[config.mk]
export PLATFORM = ihp-sg13g2
export DESIGN_NAME = display_bcd_driver
export DESIGN_NICKNAME = d
export VERILOG_FILES = /design/src/rtl/display_bcd_driver_pkg.sv /design/src/rtl/display_bcd_driver_seg7_decode.sv /design/src/rtl/display_bcd_driver.sv
export SDC_FILE = /design/constraint.sdc
export NUM_CORES = 1
export LEC_CHECK = 0
export BUFFER_PORTS_ARGS = -buffer_cell sg13g2_buf_2
export CORE_MARGIN = 20
export CORE_UTILIZATION = 40
export CTS_CLUSTER_DIAMETER = 150
export DETAILED_ROUTE_END_ITERATION = 8
export SYNTH_ARGS = -nofsm -noshare
export SYNTH_HDL_FRONTEND = slang
export SYNTH_SLANG_ARGS = --single-unit
[constraint.sdc]
create_clock -name clock -period 1.27 [get_ports clock]
set_input_delay 0.0635 -clock clock [delete_from_list [all_inputs] [get_ports clock]]
set_output_delay 0.0635 -clock clock [all_outputs]
set_load 0.005 [all_outputs]
[src/rtl/display_bcd_driver_pkg.sv]
// Shared types and constants for the BCD display driver: FSM states and segment patterns.
// Latency: none (declarations only).
// Backpressure: not applicable.
package display_bcd_driver_pkg;

  typedef enum logic [1:0] {
    IDLE   = 2'd0,
    SHIFT  = 2'd1,
    UPDATE = 2'd2
  } state_t;

  // Segment bit order: bit0 = a ... bit6 = g, active high.
  localparam logic [6:0] SEG_BLANK = 7'b0000000;
  localparam logic [6:0] SEG_DASH  = 7'b1000000;

  // Indexed by 4-bit code: 0-9 standard digits, A-E blank, F dash.
  localparam logic [15:0][6:0] SEG_TABLE = {
    SEG_DASH,                                          // F
    SEG_BLANK, SEG_BLANK, SEG_BLANK, SEG_BLANK, SEG_BLANK, // E..A
    7'h6F,                                             // 9
    7'h7F,                                             // 8
    7'h07,                                             // 7
    7'h7D,                                             // 6
    7'h6D,                                             // 5
    7'h66,                                             // 4
    7'h4F,                                             // 3
    7'h5B,                                             // 2
    7'h06,                                             // 1
    7'h3F                                              // 0
  };

endpackage

[src/rtl/display_bcd_driver_seg7_decode.sv]
// Combinational 4-bit code to 7-segment pattern lookup.
// Latency: 0 cycles (pure combinational).
// Backpressure: none; output follows input.
module seg7_decode
  import display_bcd_driver_pkg::*;
(
  input  logic [3:0] code,
  output logic [6:0] seg
);

  assign seg = SEG_TABLE[code];

endmodule

[src/rtl/display_bcd_driver.sv]
// Converts a binary value to registered BCD digits and 7-segment patterns via serial double-dabble.
// Latency: load at edge N -> done high after edge N+IN_WIDTH+1; outputs update with done.
// Backpressure: busy is high during a conversion; loads while busy are dropped, not queued.
module display_bcd_driver
  import display_bcd_driver_pkg::*;
#(
  parameter int DIGITS    = 4,
  parameter int IN_WIDTH  = 32,
  parameter int SIGNED_EN = 0,
  parameter int BLANK_LZ  = 0
)(
  input  logic                  clock,
  input  logic                  reset,
  input  logic                  load,
  input  logic [IN_WIDTH-1:0]   valorsaida,
  input  logic                  clear,
  output logic                  busy,
  output logic                  done,
  output logic                  overflow,
  output logic [4*DIGITS-1:0]   bcd,
  output logic [7*DIGITS-1:0]   seg
);

  // One spare nibble above the displayed digits catches values that do not fit.
  localparam int SW = 4*DIGITS + 4;

  state_t                state, state_nxt;
  logic [SW-1:0]         scratch, scratch_adj, scratch_nxt;
  logic [IN_WIDTH-1:0]   mag, in_mag;
  logic                  neg, in_neg, ovf_acc, carry_out, ovf_fin, lz_run;
  logic [5:0]            cnt;
  logic [4*DIGITS-1:0]   code;
  logic [7*DIGITS-1:0]   seg_dec, seg_fin;

  // Magnitude is IN_WIDTH bits unsigned so the most negative input still fits.
  assign in_neg = (SIGNED_EN != 0) && valorsaida[IN_WIDTH-1];
  assign in_mag = in_neg ? (~valorsaida + IN_WIDTH'(1)) : valorsaida;
  assign busy   = (state == SHIFT) || (state == UPDATE);

  // State register.
  always_ff @(posedge clock) begin
    if (reset) state <= IDLE;
    else       state <= state_nxt;
  end

  // Next-state logic; clear forces IDLE and wins over load.
  always_comb begin
    state_nxt = state;
    case (state)
      IDLE:    if (load) state_nxt = SHIFT;
      SHIFT:   if (cnt == 6'(IN_WIDTH-1)) state_nxt = UPDATE;
      UPDATE:  state_nxt = IDLE;
      default: state_nxt = IDLE;
    endcase
    if (clear) state_nxt = IDLE;
  end

  // One double-dabble step: +3 on every nibble >= 5, then shift in the next magnitude bit.
  always_comb begin
    scratch_adj = scratch;
    for (int k = 0; k <= DIGITS; k++) begin
      if (scratch[4*k +: 4] >= 4'd5) scratch_adj[4*k +: 4] = scratch[4*k +: 4] + 4'd3;
    end
    carry_out   = scratch_adj[SW-1];
    scratch_nxt = {scratch_adj[SW-2:0], mag[IN_WIDTH-1]};
  end

  // A negative value loses the top digit to the minus sign, so that digit must be zero.
  assign ovf_fin = ovf_acc | (neg & (scratch[4*(DIGITS-1) +: 4] != 4'd0));

  // Per-digit display code: dashes on overflow, minus in the top digit when negative.
  always_comb begin
    for (int i = 0; i < DIGITS; i++) begin
      code[4*i +: 4] = ovf_fin ? 4'hF : scratch[4*i +: 4];
    end
    if (neg && !ovf_fin) code[4*DIGITS-1 -: 4] = 4'hF;
  end

  for (genvar g = 0; g < DIGITS; g++) begin : g_dec
    seg7_decode u_dec (
      .code (code[4*g +: 4]),
      .seg  (seg_dec[7*g +: 7])
    );
  end

  // Leading-zero blanking walks down from the top digit; digit 0 and the minus sign are kept.
  always_comb begin
    seg_fin = seg_dec;
    lz_run  = 1'b1;
    for (int i = DIGITS-1; i >= 1; i--) begin
      lz_run = lz_run & (scratch[4*i +: 4] == 4'd0);
      if ((BLANK_LZ != 0) && !ovf_fin && lz_run && !(neg && (i == DIGITS-1)))
        seg_fin[7*i +: 7] = SEG_BLANK;
    end
  end

  // Datapath: capture on load, shift during SHIFT, register display outputs in UPDATE.
  always_ff @(posedge clock) begin
    if (reset) begin
      scratch  <= '0;
      mag      <= '0;
      neg      <= 1'b0;
      ovf_acc  <= 1'b0;
      cnt      <= '0;
      bcd      <= '0;
      seg      <= '0;
      overflow <= 1'b0;
      done     <= 1'b0;
    end else begin
      done <= 1'b0;
      if (clear) begin
        bcd      <= '0;
        seg      <= '0;
        overflow <= 1'b0;
      end else begin
        case (state)
          IDLE: begin
            if (load) begin
              mag     <= in_mag;
              neg     <= in_neg;
              scratch <= '0;
              ovf_acc <= 1'b0;
              cnt     <= '0;
            end
          end
          SHIFT: begin
            scratch <= scratch_nxt;
            mag     <= mag << 1;
            // Sticky: a 1 shifted out or anything in the spare nibble means no fit.
            ovf_acc <= ovf_acc | carry_out | (scratch_nxt[SW-1 -: 4] != 4'd0);
            cnt     <= cnt + 6'd1;
          end
          UPDATE: begin
            bcd      <= code;
            seg      <= seg_fin;
            overflow <= ovf_fin;
            done     <= 1'b1;
          end
          default: ;
        endcase
      end
    end
  end

endmodule

[ihp-sg13g2_excerpts/config.mk]
# From ihp-sg13g2/config.mk (excerpt)
# A value set with ?= is a default, which the design's own settings replace.
export DONT_USE_CELLS += \
sg13g2_lgcp_1 \
sg13g2_sighold \
sg13g2_slgcp_1 \
sg13g2_dfrbp_2
export MIN_ROUTING_LAYER    ?= Metal2
export MAX_ROUTING_LAYER    ?= Metal5
[ihp-sg13g2_excerpts/tech.lef]
# From ihp-sg13g2/lef/sg13g2_tech.lef (excerpt)
LAYER Metal1
  TYPE ROUTING ;
  DIRECTION HORIZONTAL ;
  PITCH 0.42 ;
  WIDTH 0.16 ;
END Metal1
LAYER Metal2
  TYPE ROUTING ;
  DIRECTION VERTICAL ;
  PITCH 0.48 ;
  WIDTH 0.20 ;
END Metal2
LAYER Metal3
  TYPE ROUTING ;
  DIRECTION HORIZONTAL ;
  PITCH 0.42 ;
  WIDTH 0.20 ;
END Metal3
LAYER Metal4
  TYPE ROUTING ;
  DIRECTION VERTICAL ;
  PITCH 0.48 ;
  WIDTH 0.20 ;
END Metal4
LAYER Metal5
  TYPE ROUTING ;
  DIRECTION HORIZONTAL ;
  PITCH 0.42 ;
  WIDTH 0.20 ;
END Metal5
# From ihp-sg13g2/lef/sg13g2_stdcell.lef (excerpt)
SITE CoreSite
  CLASS CORE ;
  SIZE 0.48 BY 3.78 ;
END CoreSite
[ihp-sg13g2_excerpts/setRC.tcl]
# From ihp-sg13g2/setRC.tcl (excerpt)
# Resistance in kohm and capacitance in pF, per um of wire. Final timing uses extracted values instead.
set_layer_rc -layer Metal2 -resistance 2.53519E-03 -capacitance 1.69121E-04
set_layer_rc -layer Metal3 -resistance 1.54329E-03 -capacitance 1.82832E-04
set_layer_rc -layer Metal4 -resistance 6.31424E-04 -capacitance 1.66454E-04
set_layer_rc -layer Metal5 -resistance 6.84051E-04 -capacitance 8.57431E-05
set_wire_rc -signal -resistance 2.07259E-03 -capacitance 1.73072E-04
set_wire_rc -clock -resistance 2.48603E-03 -capacitance 1.44812E-04
[ihp-sg13g2_excerpts/cells.lib]
/* Excerpt of the cell library that the flow read, with its values unchanged. Cells: for some kinds
   of gate, the type with the most instances after synthesis (run 1). It also covers part of the
   worst setup path after synthesis (run 1). Some of that path's arcs have their delay table, with
   only the index points near the path's slews and loads. Where several tables fit an arc's edges,
   the slowest sets its delay; tables that set no delay on this path are left out. Other cells,
   attributes and tables are omitted. */
/* ihp-sg13g2/lib/sg13g2_stdcell_typ_1p20V_25C.lib */
library (sg13g2_stdcell_typ_1p20V_25C) {
  delay_model : table_lookup;
  capacitive_load_unit (1,pf);
  leakage_power_unit : "1pW";
  time_unit : "1ns";
  voltage_unit : "1V";
  nom_temperature : 25;
  nom_voltage : 1.2;
  operating_conditions (sg13g2_stdcell_typ_1p20V_25C) {
    process : 1;
    temperature : 25;
    voltage : 1.2;
  }
  lu_table_template (TIMING_DELAY_7x7ds1) {
    variable_1 : input_net_transition;
    variable_2 : total_output_net_capacitance;
  }
  cell (sg13g2_buf_2) {
    area : 9.072;
    pin (X) {
      direction : "output";
      function : "A";
      timing () {
        related_pin : "A";
        timing_sense : positive_unate;
        timing_type : combinational;
        cell_rise (TIMING_DELAY_7x7ds1) {
          index_1 ("0.0186, 0.0966, 0.174");
          index_2 ("0.0468, 0.078");
          values ( \
            "0.126202, 0.169967", \
            "0.164723, 0.20844", \
            "0.190429, 0.234213" \
          );
        }
      }
    }
    pin (A) {
      direction : "input";
      capacitance : 0.00261926;
      rise_capacitance : 0.002663;
      fall_capacitance : 0.00257552;
    }
  }
  cell (sg13g2_dfrbpq_1) {
    area : 48.9888;
    cell_leakage_power : 510.516;
    pin (Q) {
      direction : "output";
      function : "IQ";
      timing () {
        related_pin : "CLK";
        timing_sense : non_unate;
        timing_type : rising_edge;
        cell_rise (TIMING_DELAY_7x7ds1) {
          index_1 ("0.0186, 0.0966");
          index_2 ("0.001, 0.0234, 0.039");
          values ( \
            "0.156312, 0.221556, 0.264872", \
            "0.193883, 0.259702, 0.303134" \
          );
        }
      }
    }
    pin (CLK) {
      direction : "input";
      capacitance : 0.00276968;
      rise_capacitance : 0.00296935;
      fall_capacitance : 0.00253673;
    }
    pin (D) {
      direction : "input";
      capacitance : 0.00141962;
      rise_capacitance : 0.00140953;
      fall_capacitance : 0.00142972;
    }
    pin (RESET_B) {
      direction : "input";
      capacitance : 0.00508666;
      rise_capacitance : 0.00509659;
      fall_capacitance : 0.00507838;
    }
    ff (IQ,IQN) {
      clear : "RESET_B'";
      clocked_on : "CLK";
      next_state : "D";
    }
  }
  cell (sg13g2_mux2_1) {
    area : 18.144;
    cell_leakage_power : 246.339;
    pin (X) {
      direction : "output";
      function : "(!S*A0)+(S*A1)";
      timing () {
        related_pin : "S";
        timing_sense : negative_unate;
        timing_type : combinational;
        when : "(A0 * !A1)";
        cell_fall (TIMING_DELAY_7x7ds1) {
          index_1 ("0.0186, 0.0966, 0.174");
          index_2 ("0.001, 0.0234");
          values ( \
            "0.138607, 0.204684", \
            "0.171992, 0.237997", \
            "0.193266, 0.259153" \
          );
        }
      }
    }
    pin (A0) {
      direction : "input";
      capacitance : 0.00278055;
      rise_capacitance : 0.00282301;
      fall_capacitance : 0.00273808;
    }
    pin (A1) {
      direction : "input";
      capacitance : 0.00288461;
      rise_capacitance : 0.0029269;
      fall_capacitance : 0.00284232;
    }
    pin (S) {
      direction : "input";
      capacitance : 0.00505031;
      rise_capacitance : 0.00509659;
      fall_capacitance : 0.00500403;
    }
  }
  cell (sg13g2_nand2_1) {
    area : 7.2576;
    cell_leakage_power : 81.2456;
    pin (Y) {
      direction : "output";
      function : "!(A*B)";
    }
    pin (A) {
      direction : "input";
      capacitance : 0.00288593;
      rise_capacitance : 0.00292764;
      fall_capacitance : 0.00284422;
    }
    pin (B) {
      direction : "input";
      capacitance : 0.00297812;
      rise_capacitance : 0.00309603;
      fall_capacitance : 0.0028602;
    }
  }
  cell (sg13g2_nand2b_1) {
    area : 9.072;
    pin (Y) {
      direction : "output";
      function : "!(!A_N*B)";
      timing () {
        related_pin : "A_N";
        timing_sense : positive_unate;
        timing_type : combinational;
        cell_rise (TIMING_DELAY_7x7ds1) {
          index_1 ("0.0186, 0.0966");
          index_2 ("0.001, 0.0234, 0.039");
          values ( \
            "0.0520899, 0.117563, 0.161084", \
            "0.0854411, 0.151485, 0.195193" \
          );
        }
      }
    }
    pin (A_N) {
      direction : "input";
      capacitance : 0.00224218;
      rise_capacitance : 0.0022721;
      fall_capacitance : 0.00221226;
    }
    pin (B) {
      direction : "input";
      capacitance : 0.00302537;
      rise_capacitance : 0.00314371;
      fall_capacitance : 0.00290704;
    }
  }
  cell (sg13g2_nor2_1) {
    area : 7.2576;
    cell_leakage_power : 82.9235;
    pin (Y) {
      direction : "output";
      function : "!(A+B)";
    }
    pin (A) {
      direction : "input";
      capacitance : 0.00304068;
      rise_capacitance : 0.00301218;
      fall_capacitance : 0.00306918;
    }
    pin (B) {
      direction : "input";
      capacitance : 0.00291906;
      rise_capacitance : 0.00299277;
      fall_capacitance : 0.00284534;
    }
  }
  cell (sg13g2_nor3_2) {
    area : 16.3296;
    pin (Y) {
      direction : "output";
      function : "!(A+B+C)";
      timing () {
        related_pin : "C";
        timing_sense : negative_unate;
        timing_type : combinational;
        cell_fall (TIMING_DELAY_7x7ds1) {
          index_1 ("0.0186, 0.0966");
          index_2 ("0.001, 0.0468");
          values ( \
            "0.0219158, 0.0750388", \
            "0.0433905, 0.121461" \
          );
        }
      }
    }
    pin (A) {
      direction : "input";
      capacitance : 0.00575969;
      rise_capacitance : 0.00569391;
      fall_capacitance : 0.00582547;
    }
    pin (B) {
      direction : "input";
      capacitance : 0.0057518;
      rise_capacitance : 0.00575015;
      fall_capacitance : 0.00575344;
    }
    pin (C) {
      direction : "input";
      capacitance : 0.00557185;
      rise_capacitance : 0.00574315;
      fall_capacitance : 0.00540054;
    }
  }
  cell (sg13g2_o21ai_1) {
    area : 9.072;
    cell_leakage_power : 126.64;
    pin (Y) {
      direction : "output";
      function : "!((A1+A2)*B1)";
    }
    pin (A1) {
      direction : "input";
      capacitance : 0.00337155;
      rise_capacitance : 0.00346418;
      fall_capacitance : 0.00327892;
    }
    pin (A2) {
      direction : "input";
      capacitance : 0.0033406;
      rise_capacitance : 0.00352754;
      fall_capacitance : 0.00315366;
    }
    pin (B1) {
      direction : "input";
      capacitance : 0.00320963;
      rise_capacitance : 0.00329962;
      fall_capacitance : 0.00311964;
    }
  }
}
* Word level (Yosys, flattened, before mapping)
Memory sizes are Yosys's and may differ from the RTL's. A register that Yosys moved wholly into a read port is not among the register bits. Cells that the tools add are included. Widths: inputs -> output; s select.
Word-level totals: bits in registers 79, bits in read-only memories 448, output and inout bits 47, memories 4
Memories:
- (no name shown) | words 16, bits a word 7, read ports 1, clocked after Yosys merged registers in 1, write ports 0, RTL line display_bcd_driver_seg7_decode.sv:11 | assign seg = SEG_TABLE[code];
- (no name shown) | words 16, bits a word 7, read ports 1, clocked after Yosys merged registers in 1, write ports 0, RTL line display_bcd_driver_seg7_decode.sv:11
- (no name shown) | words 16, bits a word 7, read ports 1, clocked after Yosys merged registers in 1, write ports 0, RTL line display_bcd_driver_seg7_decode.sv:11
- (no name shown) | words 16, bits a word 7, read ports 1, clocked after Yosys merged registers in 1, write ports 0, RTL line display_bcd_driver_seg7_decode.sv:11
Operators by class: multiplexer cells 21, eq/ne operators 5, reductions and logical operators 7, add/sub/neg operators 6, order comparisons 5, bitwise logic cells 3
Operators with widths (count):
- $pmux 32 s2 | 1
- $pmux 20 s2 | 1
- $mux 4 | 9
- $mux 32 | 1
- $add 4x2->4 const B | 5
- $ge 4x3->1 const B | 5
- $mux 20 | 1
- $pmux 6 s2 | 1
- $add 6x1->6 const B | 1
- $eq 6x5->1 const B | 1
- $mux 6 | 1
- $mux 2 | 2
- $pmux 2 s2 | 1
- $reduce_bool 4->1 | 1
- $reduce_and 3->1 | 1
- $eq 2x1->1 const B | 1
- $eq 2x2->1 const B | 1
- $logic_not 2->1 | 1
- $mux 1 | 2
- $ne 2x1->1 const B | 1
- $ne 2x2->1 const B | 1
- $or 1x1->1 | 2
- $pmux 1 s2 | 1
- $reduce_and 2->1 | 1
- 4 further kinds | 4

* Depth between registers and ports, before layout
Gate-level depths: netlist (run 1).
word-level depth 5, depth in mapped cells 7, mapped depth without buffers 4

* Modules after synthesis
Synthesis (run 1) repeated with hierarchy kept, for this count alone.
Unflattened totals: cells, all modules 712, area, all modules 10804.3 µm²
By module, submodules not included:
- display_bcd_driver | sequential area each 5241.8 µm², cells each 624, instances 1, area each 9893.6 µm²
- seg7_decode (g_dec[1].u_dec ...) | sequential area each 0.0 µm², cells each 22, instances 2, area each 203.2 µm²
- seg7_decode (g_dec[0].u_dec) | sequential area each 0.0 µm², cells each 22, instances 1, area each 293.9 µm²
- seg7_decode (g_dec[2].u_dec) | sequential area each 0.0 µm², cells each 22, instances 1, area each 210.4 µm²

* Worst setup path after synthesis (run 1)
Ideal clock, no wire load.
path kind register to register, start point reg state[1], end point reg mag[16], library setup time 0.131 ns, arrival time 0.803 ns, cell stages (with the launch flop) 7, clock period less this slack 0.934 ns, required time 1.139 ns, slack 0.336 ns, cells stage by stage dfrbpq_1 nand2b_1 buf_4 buf_2 mux2_1 nor2_1 nor3_2
Between the ends: longest elaborated chain between the ends 3, elaborated cells between the ends (all ways) 6, those cells by class 2 x eq/ne; 1 x mux; 3 x reduce/logical
RTL lines:
- from (decl) | RTL line display_bcd_driver.sv:27 | state_t state, state_nxt;
- from (signal assigned) | RTL line display_bcd_driver.sv:43 | else state <= state_nxt;
- $eq 2x1->1 or $logic_not 2->1 (tied branches) | RTL line display_bcd_driver.sv:116 | case (state)
- $reduce_bool 2->1 (no line) or $ne 2x2->1 (tied branches)
- $reduce_and 3->1 (no line)
- to (signal assigned) | RTL line display_bcd_driver.sv:119 | mag <= in_mag;
- to (signal assigned) | RTL line display_bcd_driver.sv:128 | mag <= mag << 1;
- to (decl) | RTL line display_bcd_driver.sv:29 | logic [IN_WIDTH-1:0] mag, in_mag;
Parallel ways exist; a longest one is shown, timed or not. A chain may end at the register's enable or synchronous reset.

* Worst setup path in the final report (run 1)
start point reg state[1], end point reg mag[24]
Same word-level chain as after synthesis.

* Use of the excerpt's cells after synthesis (run 1)
Instances and area:
- dfrbpq_1 | count 107, total area 5241.8 µm²
- nor2_1 | count 88, total area 638.7 µm²
- o21ai_1 | count 47, total area 426.4 µm²
- nand2_1 | count 39, total area 283.0 µm²
- mux2_1 | count 35, total area 635.0 µm²
- nor3_2 | count 34, total area 555.2 µm²
- buf_2 | count 31, total area 281.2 µm²
- nand2b_1 | count 6, total area 54.4 µm²
- other types (25) | count 267, total area 2911.5 µm²
- all cells | count 654, total area 11027.3 µm²

* Cell delays on the worst setup path before layout (run 1)
Ideal clock, no wire load.
Start of the path: path kind register to register, clock arrival at the launching flip-flop 0.0000 ns
Arc by arc:
- dfrbpq_1 | pins CLK->Q, edge in and out rise->rise, input transition 0.0000 ns, fanout 5, load capacitance 0.0164 pF, arc delay 0.1922 ns
- nand2b_1 | pins A_N->Y, edge in and out rise->rise, input transition 0.0764 ns, fanout 1, load capacitance 0.0039 pF, arc delay 0.0852 ns
- buf_4 | pins A->X, edge in and out rise->rise, input transition 0.0380 ns, fanout 5, load capacitance 0.0204 pF, arc delay 0.0971 ns
- buf_2 | pins A->X, edge in and out rise->rise, input transition 0.0382 ns, fanout 10, load capacitance 0.0510 pF, arc delay 0.1417 ns
- mux2_1 | pins S->X, edge in and out rise->fall, input transition 0.1126 ns, fanout 1, load capacitance 0.0028 pF, arc delay 0.1818 ns
- nor2_1 | pins B->Y, edge in and out fall->rise, input transition 0.0350 ns, fanout 1, load capacitance 0.0057 pF, arc delay 0.0688 ns
- nor3_2 | pins C->Y, edge in and out rise->fall, input transition 0.0683 ns, fanout 1, load capacitance 0.0014 pF, arc delay 0.0362 ns
End of the path: arrival time 0.8032 ns, required time 1.1393 ns, slack 0.3362 ns

==> metrics.txt, run 1 <==
CTS resizes 0; number of global-route vias before repair between 5000 and 6000; maximum root-to-sink buffer count 2; crit start category flip-flop; Max Slew Vio Count 0; RSZ-0062 raised after global routing false; cells along the critical path nand2b_1 > buf_2 > buf_1 > mux2_1 > nor2_1 > nor3_2; max-fanout violation count 1; Initial Util about two fifths; final antenna-violating net count 0; worst hold slack between 0.05 and 0.06 ns; core area about 27000 um2; Final Hold Fails 0; Num CTS Buffers 17; LEAKAGE 0.9248 uW; DRT Pass-1 Iters 4; Final Skew approximately 0.0047 ns; WP data arrival between 1 and 1.5 ns; Final #Nets 918; Cells after Synth around 650; total die area roughly 42000 um2; Iter 0 DRT Violations between 200 and 300; first-pass GRT wire length roughly 32000 um; cell area power density 602.6 nW/um2; vias per cell approximately 5.5; slowest CP cell buf_1; total congestion overflow 0; die width 206.0 um; port bufs 82; total routed wirelength 20170 um; Netlist Area Pre-Place approximately 11000 um2; Fillers 1589; Final setup viols 0; Tot Pwr a little under 8000 uW; Clock Sinks 107; Max Fclk approximately 0.84 GHz; Root Buffer buf_8; Layout area overhead 19.33%; # IOs 83; CP Class reg2reg; ant diodes 0; Worst slew margin 89.85%; CP Data Required Time ~1.5 ns; CTS tree built; n_taps 0; status finished with violations; H-Tree Level Count 4; R2R setup slack roughly 0.079 ns; Wirelength per Cell about 23 um; fin crit share a little over nine tenths; Hold Crit Class in2reg; clock latency on the worst-skew pair about 0.30 ns; Cell variety after synth 33; Synth Register Bits 107; Crit Path Max Fanout 8; worst-margin pin slew approximately 0.25 ns; final setup TNS 0 ns; Setup crit end kind flip-flop; via count approximately 5000; synth warn 1; Syn Area/Cell 16.86 um2; Post-DP HPWL about 16000 um; MaxCap Viol Count 0; DRC viols 0; gpl congestion 0.5133; layout cell share with drive strength beyond 1 a little over a fifth; Total Routing Usage GR 6.507%; number of antenna violations at the first check in global routing 0; sequential-to-total area share from yosys stat roughly 48%; largest net degree at the start of global routing 17; Critical Path Max Stage Delay between 0.2 and 0.25 ns; die height between 200 and 250 um; failing checks max-fanout violations; VDD IR max approximately 22000 uV; row cnt 43; min Tclk post-route 1.191 ns; Worst-path clk slew ~0.03 ns
placed cells by master, fill, tap and decap left out, types with 15 or more instances in the layout:
master    Yosys  routed
dfrbpq_1    107     107
buf_2        31      97
a21o_1       15      15
nor2_1       88      88
nand2_1      39      39
a21oi_1      34      34
tiehi         1     107
inv_1        15      20
buf_16        4      16
o21ai_1      47      47
nor3_2       34      34
a22oi_1      17      17
nand3_1      20      20
mux2_1       35      35
nor3_1       48      48
nor2_2       35      35
buf_1        11      65
cells by family (layout without fill, tap and decap cells):
| group | after synthesis | count (layout) | share of synthesized area [%] |
|---|---|---|---|
| mux | 35 | 35 | 5.759 |
| xor+xnor | 10 | 10 | 1.316 |
| simple gates | 306 | 306 | 26.26 |
| other cells | 1 | 107 | 0.06581 |
| flops | 107 | 107 | 47.53 |
| buf+inv | 79 | 204 | 8.605 |
| compound gates | 116 | 116 | 10.46 |
sequential cells by signal, summed over array words and instances (netlist names):
register and cells:
bcd 16, cnt 6, done 1, mag 32, overflow 1, ovf_acc 1, scratch 20, seg 28
state 2
report_power, final:
part	total, uW	switching [uW]	internal (uW)
clock network	2870	971	1900
registers	4680	33.4	4650
logic	378	214	164
total	7930	1220	6710
final timing paths:
path | start | to | depth (start not counted)
max | state[1] | mag[24] | 6
min | clear | cnt[0] | 4
max reg2reg | state[1] | mag[24] | 6
min reg2reg | seg[0] | seg[0] | 2
critical path, delay by kind of cell (launching register included):
family        cells  cell delay, ns
buf+inv           2            0.39
simple gates      3            0.24
flops             1            0.22
mux               1            0.21
synth_stat cells:
| cell type | number | share of area (%) |
|---|---|---|
| a21oi_2 | 1 | 0.13 |
| tiehi | 1 | 0.066 |
| nor2_1 | 88 | 5.8 |
| nand3b_1 | 1 | 0.12 |
| a21oi_1 | 34 | 2.8 |
| inv_1 | 15 | 0.74 |
| a22oi_1 | 17 | 1.7 |
| nor4_2 | 1 | 0.20 |
| nor2_2 | 35 | 3.5 |
| or2_1 | 11 | 0.90 |
| nand2_1 | 39 | 2.6 |
| buf_4 | 11 | 1.4 |
| nor3_2 | 34 | 5.0 |
| nor2b_1 | 2 | 0.16 |
| mux2_1 | 35 | 5.8 |
| a221oi_1 | 2 | 0.26 |
| buf_2 | 31 | 2.6 |
| nor4_1 | 5 | 0.49 |
| xnor2_1 | 5 | 0.66 |
| buf_1 | 11 | 0.72 |
| nand2_2 | 2 | 0.20 |
| o21ai_1 | 47 | 3.9 |
| nor3_1 | 48 | 3.9 |
| buf_8 | 7 | 1.5 |
| a21o_1 | 15 | 1.7 |
| nand4_1 | 3 | 0.30 |
| nand2b_1 | 6 | 0.49 |
| buf_16 | 4 | 1.6 |
| and2_1 | 10 | 0.82 |
| xor2_1 | 5 | 0.66 |
| dfrbpq_1 | 107 | 48 |
| nand3_1 | 20 | 1.6 |
| and4_1 | 1 | 0.13 |
repair_timing:
| item | CTS | global route |
|---|---|---|
| hold buffers | 1 | 0 |
| endpoints found under the setup margin | 0 | 0 |
| setup buffers | 0 | 0 |
| hold endpoints to repair | 1 | 0 |
routing by layer:
metal | track usage (%) | wire (um) | vias up
Metal1 | - | - | 2657
Metal5 | 0 | 0 | -
Metal4 | 0 | 333 | 0
Metal2 | 14.96 | 10010 | 2195
Metal3 | 11.42 | 9830 | 55
area by class of cell:
type	count	area [um2]	share of cell area (%)
clock buffer	17	749.3	5.694
timing repair buffer	167	1453	11.04
tie	107	776.6	5.901
sequential	107	5242	39.83
clock inverter	5	27.22	0.2068
inverter	15	81.65	0.6204
multi-input combinational	467	4830	36.70
stage by stage:
stage	utilization, %	instance area, um2	std cells	setup slack, ns
floorplan	-	11800	760	0.3361
global placement	45.95	12370	862	0.1163
detailed placement	45.95	12370	862	0.08582
CTS	48.89	13160	885	0.08484
global route	48.89	13160	885	0.0004708
finish	48.89	13160	885	0.07931
(Power assumes the default switching activity.)
==> run 2, diff against run 1 <==
--- a/config.mk
+++ b/config.mk
@@ -6,10 +6,13 @@
 export NUM_CORES = 1
 export LEC_CHECK = 0
 export BUFFER_PORTS_ARGS = -buffer_cell sg13g2_buf_2
+export CAP_MARGIN = 40
 export CORE_MARGIN = 20
 export CORE_UTILIZATION = 40
 export CTS_CLUSTER_DIAMETER = 150
 export DETAILED_ROUTE_END_ITERATION = 8
+export PLACE_DENSITY_LB_ADDON = 0.08
 export SYNTH_ARGS = -nofsm -noshare
 export SYNTH_HDL_FRONTEND = slang
+export SYNTH_HIERARCHICAL = 1
 export SYNTH_SLANG_ARGS = --single-unit
==> run 2 against run 1 <==
  * The run still ends with max-fanout violations unresolved
  * Non-clock buffer count increased by 1
  * Sequential share of layout area increased by 0.13 points
  * Maximum frequency increased by 3.8%
  * Via count increased by 4.6%
  * Sequential cell count unchanged
  * Global-route usage about the same
  * Die area decreased by 1.6%
  * Combinational power decreased by 13%
  * Setup slack improved by 0.044 ns
  * Cell area decreased by 0.25%
  * Largest cell class unchanged
  * Largest power group unchanged
  * Highest routed layer unchanged
==> metrics.txt, run 2 <==
worst-margin pin slew 0.2409 ns (-0.01371 ns); total die area 41760 um2 (-1.6%); post-synthesis simple-gate area fraction 21.63% (-4.6 points); CP Data Required Time 1.21 ns (-0.24 ns); area of the multi-input gates 4398 um2 (-8.9%); Yosys top cell by area dfrbpq_1; WL Metal4 349 um (+4.8%); area share of the largest cell type after synthesis 48.52% (+0.98 points); status finished with violations; cell area power density 599.5 nW/um2 (-0.51%); maximum root-to-sink buffer count 2 (unchanged); Clock Sinks 107 (unchanged); synth warn 7 (+6); WP data arrival 1.08 ns (-0.29 ns); WL Metal3 9027 um (-8.2%); number of flip-flops in the largest register 32 (unchanged); cells along the critical path nand2b_2 > buf_1 > nand2_1 > buf_2; LEAKAGE 0.8667 uW (-6.3%); layout cell share with drive strength beyond 1 15.38% (-6.2 points); Final setup viols 0 (unchanged); Setup crit end kind output port; Biggest register mag; Worst slew margin 90.39% (+0.55 points); Metal2 WL 10570 um (+5.6%); WHS Path Cells 4 (unchanged); Syn Area/Cell 15.18 um2 (-10%); Max Fclk 0.8718 GHz (+3.8%); most instantiated cells after synthesis 107 x dfrbpq_1, 79 x nand2_1, 67 x inv_1; post-synthesis compound-gate area fraction 16.89% (+6.4 points); MaxCap Viol Count 0 (unchanged); Final Hold Fails 0 (unchanged); Post-DP HPWL 15520 um (-1.1%); Iter 0 DRT Violations 213 (-25%); crit start category flip-flop; largest family of logic cells by synthesized area simple AND/OR/NAND/NOR gates; Layout Cell Area excl Fill 13130 um2 (-0.25%); number of global-route vias before repair 5254 (+1.4%); Cell variety after synth 36 (+9.1%); Critical Path Max Stage Delay 0.23 ns (about the same); min Tclk post-route 1.147 ns (-0.04366 ns); Cell Area, Placed 12250 um2 (-0.98%); most common library cell in the layout ignoring fill and taps tiehi; Wirelength per Cell 21.15 um (-7.2%); largest net degree at the start of global routing 17 (unchanged); H-Tree Level Count 4 (unchanged); r2r worst-path depth 7 (+1); Fillers 1570 (-1.2%); Num CTS Buffers 17 (unchanged); failing checks max-fanout violations; n_taps 0 (unchanged); CP Class reg2out; Total Routing Usage GR 6.466% (-0.042 points); Initial Util 41.46% (+0.49 points); # IOs 83 (unchanged); Placed Cells 913 (+5.9%); final antenna-violating net count 0 (unchanged); most common cell in the netlist dfrbpq_1; Netlist Area Pre-Place 10800 um2 (-2.0%); Finished Layout Cells 943 (+6.6%); slowest CP cell dfrbpq_1; die height 204.4 um (-0.82%); total routed wirelength 19950 um (-1.1%); mux cell area share after synthesis 0.1847% (-5.6 points); Crit Path Max Fanout 8 (unchanged); clock latency on the worst-skew pair 0.30 ns (about the same); commonest non-fill, non-tap cells in the layout 107 x tiehi, 105 x dfrbpq_1, 94 x buf_2; Hold Crit Class in2reg; VDD IR max 9657 uV (-56%); Worst-path clk slew 0.03 ns (about the same); Synth Register Bits 107 (unchanged); via count 5133 (+4.6%); total congestion overflow 0 (unchanged); ant diodes 0 (unchanged); register area 5245 um2 (about the same); DRC viols 0 (unchanged); Max Slew Vio Count 0 (unchanged); core area 26060 um2 (-3.2%); Root Buffer buf_8; fin crit share 90.32% (-3.4 points); first-pass GRT wire length 32180 um (+1.1%); Top Registers mag x32, seg x28, scratch x20; Synth area leaders dfrbpq_1 49%, o21ai_1 5.5%, nand2_1 5.3%; final setup TNS 0 ns (unchanged); top_reg_cell synth dfrbpq_1; XOR/XNOR Fraction of Synth Area 1.881% (+0.56 points); number of antenna violations at the first check in global routing 0 (unchanged); max-fanout violation count 1 (unchanged); Layout area overhead 21.49%; Final #Nets 976 (+6.3%); die width 204.4 um (-0.82%); RSZ-0062 raised after global routing false; Final Skew 0.002748 ns (-0.001930 ns); gpl congestion 0.5361 (+4.4%); port bufs 82 (unchanged); uppermost layer routed Metal4; sequential-to-total area share from yosys stat 48.52% (+0.98 points); Tot Pwr 7870 uW (-0.76%); row cnt 42 (-2.3%); vias per cell 5.443 (-1.8%); CTS tree built; Cells after Synth 712 (+8.9%); DRT Pass-1 Iters 5 (+1)
-- run 2: cell type report --
| class | count | area share, % |
|---|---|---|
| clock buffers | 17 | 5.708 |
| clock inverters | 5 | 0.2073 |
| inverters | 69 | 2.889 |
| multi-input cells | 470 | 33.50 |
| flip-flops and latches | 107 | 39.96 |
| tie cells | 107 | 5.916 |
| repair buffers | 168 | 11.82 |
-- run 2: metrics by stage --
stage	hold slack (ns)	utilization, %	worst slack [ns]
2_1_floorplan	0.1794	-	0.1965
3_3_place_gp	0.2372	46.99	0.1022
3_5_place_dp	0.2408	46.99	0.06047
4_1_cts	0.04094	50.17	0.0003184
5_1_grt	0.04526	50.37	0.01776
6_report	0.05664	50.37	0.1230
-- run 2: cells by family (layout without fill, tap and decap cells) --
logic type / Yosys count / count (layout)
and+or+nand+nor: 280 / 280
AOI/OAI and AO/OA: 175 / 175
buffers and inverters: 134 / 259
DFF: 107 / 107
xor gates and xnor gates: 14 / 14
other: 1 / 107
muxes: 1 / 1
-- run 2: timing repair --
action,in CTS,in global routing
setup endpoints to repair,1,16
setup buffers,0,5
hold buffers,3,0
gates resized for setup,1,9
hold endpoints to repair,3,0
-- run 2: final timing paths --
check             to      startpoint  slack (ns)
max             busy        state[1]        0.12
min          mag[31]  valorsaida[31]        0.06
max reg2reg  seg[15]         ovf_acc        0.13
min reg2reg  mag[30]         mag[30]        0.29
-- run 2: power breakdown --
group / internal (uW) / switching, uW
Sequential: 4650 / 26.1
Clock: 1900 / 966
Combinational: 123 / 205
Total: 6670 / 1200
-- run 2: layer usage --
layer / vias to the layer above / GRT usage (%)
Metal1: 2824 / -
Metal2: 2255 / 16.04
Metal3: 54 / 10.42
Metal4: 0 / 0.03169
Metal5: - / 0
-- run 2: critical path: cells and delay by family (launching register included) --
family	cells	cell delay, ns
buf+inv	2	0.33
simple gates	2	0.23
flops	1	0.23
==> run 3, diff against run 2 <==
--- a/config.mk
+++ b/config.mk
@@ -12,6 +12,7 @@
 export CTS_CLUSTER_DIAMETER = 150
 export DETAILED_ROUTE_END_ITERATION = 8
 export PLACE_DENSITY_LB_ADDON = 0.08
+export SETUP_SLACK_MARGIN = 0.5
 export SYNTH_ARGS = -nofsm -noshare
 export SYNTH_HDL_FRONTEND = slang
 export SYNTH_HIERARCHICAL = 1
==> run 3 against run 2 <==
  * Largest cell class unchanged
  * Via count rose by 8.8%
  * Critical endpoint is now seg[17]
  * Core utilization rose by 6.2 points
  * Register-to-register slack improved by 0.08 ns
  * The flow still finishes with violations (max-fanout violations)
==> metrics.txt, run 3 (synthesis results as in run 2) <==
Hold Startpoint valorsaida[31]; Root Buffer buf_8; die height 204.4 um (unchanged); row cnt 42 (unchanged); first-pass GRT wire length 33920 um (+5.4%); most common library cell in the layout ignoring fill and taps buf_2; VDD IR max 12680 uV (+31%); Total Routing Usage GR 6.818% (+0.35 points); clock latency on the worst-skew pair 0.30 ns (about the same); core area 26060 um2 (unchanged); Biggest register mag; die width 204.4 um (unchanged); commonest non-fill, non-tap cells in the layout 109 x buf_2, 107 x tiehi, 97 x dfrbpq_1; Tot Pwr 7973 uW (+1.3%); LEAKAGE 0.8019 uW (-7.5%); Max Fclk 0.9435 GHz (+8.2%); layout cell share with drive strength beyond 1 27.01% (+12 points); DRC viols 0 (unchanged); Final Skew 0.003680 ns (+0.0009313 ns); MaxCap Viol Count 0 (unchanged); worst-margin pin slew 0.2090 ns (-0.03188 ns); Max Slew Vio Count 0 (unchanged); Initial Util 41.46% (unchanged); ant diodes 0 (unchanged); Crit Path Max Fanout 8 (unchanged); CP Data Required Time 1.45 ns (+0.24 ns); DRT Pass-1 Iters 5 (unchanged); Final #Nets 1051 (+7.7%); CP Class reg2reg; n_taps 0 (unchanged); vias per cell 5.485 (+0.77%); cell area power density 540.8 nW/um2 (-9.8%); total die area 41760 um2 (unchanged); H-Tree Level Count 4 (unchanged); Final Hold Fails 0 (unchanged); max-fanout violation count 1 (unchanged); fin crit share 83.45% (-6.9 points); total congestion overflow 0 (unchanged); Iter 0 DRT Violations 289 (+36%); number of global-route vias before repair 5518 (+5.0%); final antenna-violating net count 0 (unchanged); failing checks max-fanout violations; worst hold slack 0.06114 ns (+0.004502 ns); Worst-path clk slew 0.03 ns (about the same); port bufs 82 (unchanged); maximum root-to-sink buffer count 2 (unchanged); Fillers 1459 (-7.1%); WP data arrival 1.24 ns (+0.16 ns); Wirelength per Cell 21.17 um (about the same); Num CTS Buffers 17 (unchanged); number of antenna violations at the first check in global routing 0 (unchanged); min Tclk post-route 1.060 ns (-0.08716 ns); crit start category flip-flop; Final setup viols 0 (unchanged); Layout area overhead 36.44%; RSZ-0062 raised after global routing true; Setup crit end kind flip-flop; final setup TNS 0 ns (unchanged); total routed wirelength 21550 um (+8.0%); via count 5584 (+8.8%); FF-to-FF Start ovf_acc; status finished with violations; Clock Sinks 107 (unchanged); # IOs 83 (unchanged); gpl congestion 0.5357 (about the same); Top Registers mag x32, seg x28, scratch x20; Critical path origin ovf_acc; largest net degree at the start of global routing 17 (unchanged); Worst slew margin 91.66% (+1.3 points); number of flip-flops in the largest register 32 (unchanged); CTS tree built; Post-DP HPWL 15430 um (-0.53%); Hold Crit Class in2reg
[run 3: worst paths after layout]
kind	to	slack (ns)	depth (start not counted)
max	seg[17]	0.21	7
min reg2reg	seg[13]	0.30	2
max reg2reg	seg[17]	0.21	7
min	mag[31]	0.06	4
[run 3: power by group]
part           switching, uW  total (uW)  internal [uW]
registers               26.3        4680           4650
logic                    233         424            191
clock network            971        2870           1900
[run 3: layer usage]
metal	track usage [%]	wire [um]
Metal2	17.10	11450
Metal3	10.78	9422
Metal4	0.09508	659
Metal5	0	15
[run 3: what timing repair did]
item,in CTS,in global routing
hold endpoints to repair,6,0
setup buffers,62,18
hold buffers,2,0
resized for setup,127,44
pin swaps,57,47
setup endpoints to repair,108,108
[run 3: final cells by class]
type / count / area (um2) / share of cell area [%]
Clock inverter: 5 / 27.22 / 0.1846
Clock buffer: 17 / 749.3 / 5.083
Inverter: 69 / 386.5 / 2.622
Timing Repair Buffer: 243 / 2841 / 19.27
Multi-Input combinational cell: 470 / 4701 / 31.89
Sequential cell: 107 / 5260 / 35.68
Tie cell: 107 / 776.6 / 5.268
[run 3: critical path, cell delays in order (launching register included)]
cell and delay, ns:
dfrbpq_2 0.22, buf_8 0.10, or2_2 0.16, nor2b_2 0.10, a22oi_1 0.11, and3_1 0.15
nand2_2 0.05, a21oi_2 0.05
[run 3: through the flow]
stage                     util [%]  area (um2)  std cells  setup slack (ns)
after detailed placement     47.17       12290        914           0.09848
after floorplan                  -       11840        818            0.2584
after global routing         56.57       14740       1018            0.1358
final                        56.57       14740       1018            0.2101
after global placement       47.17       12290        914            0.1378
after CTS                    54.82       14290       1000            0.2156
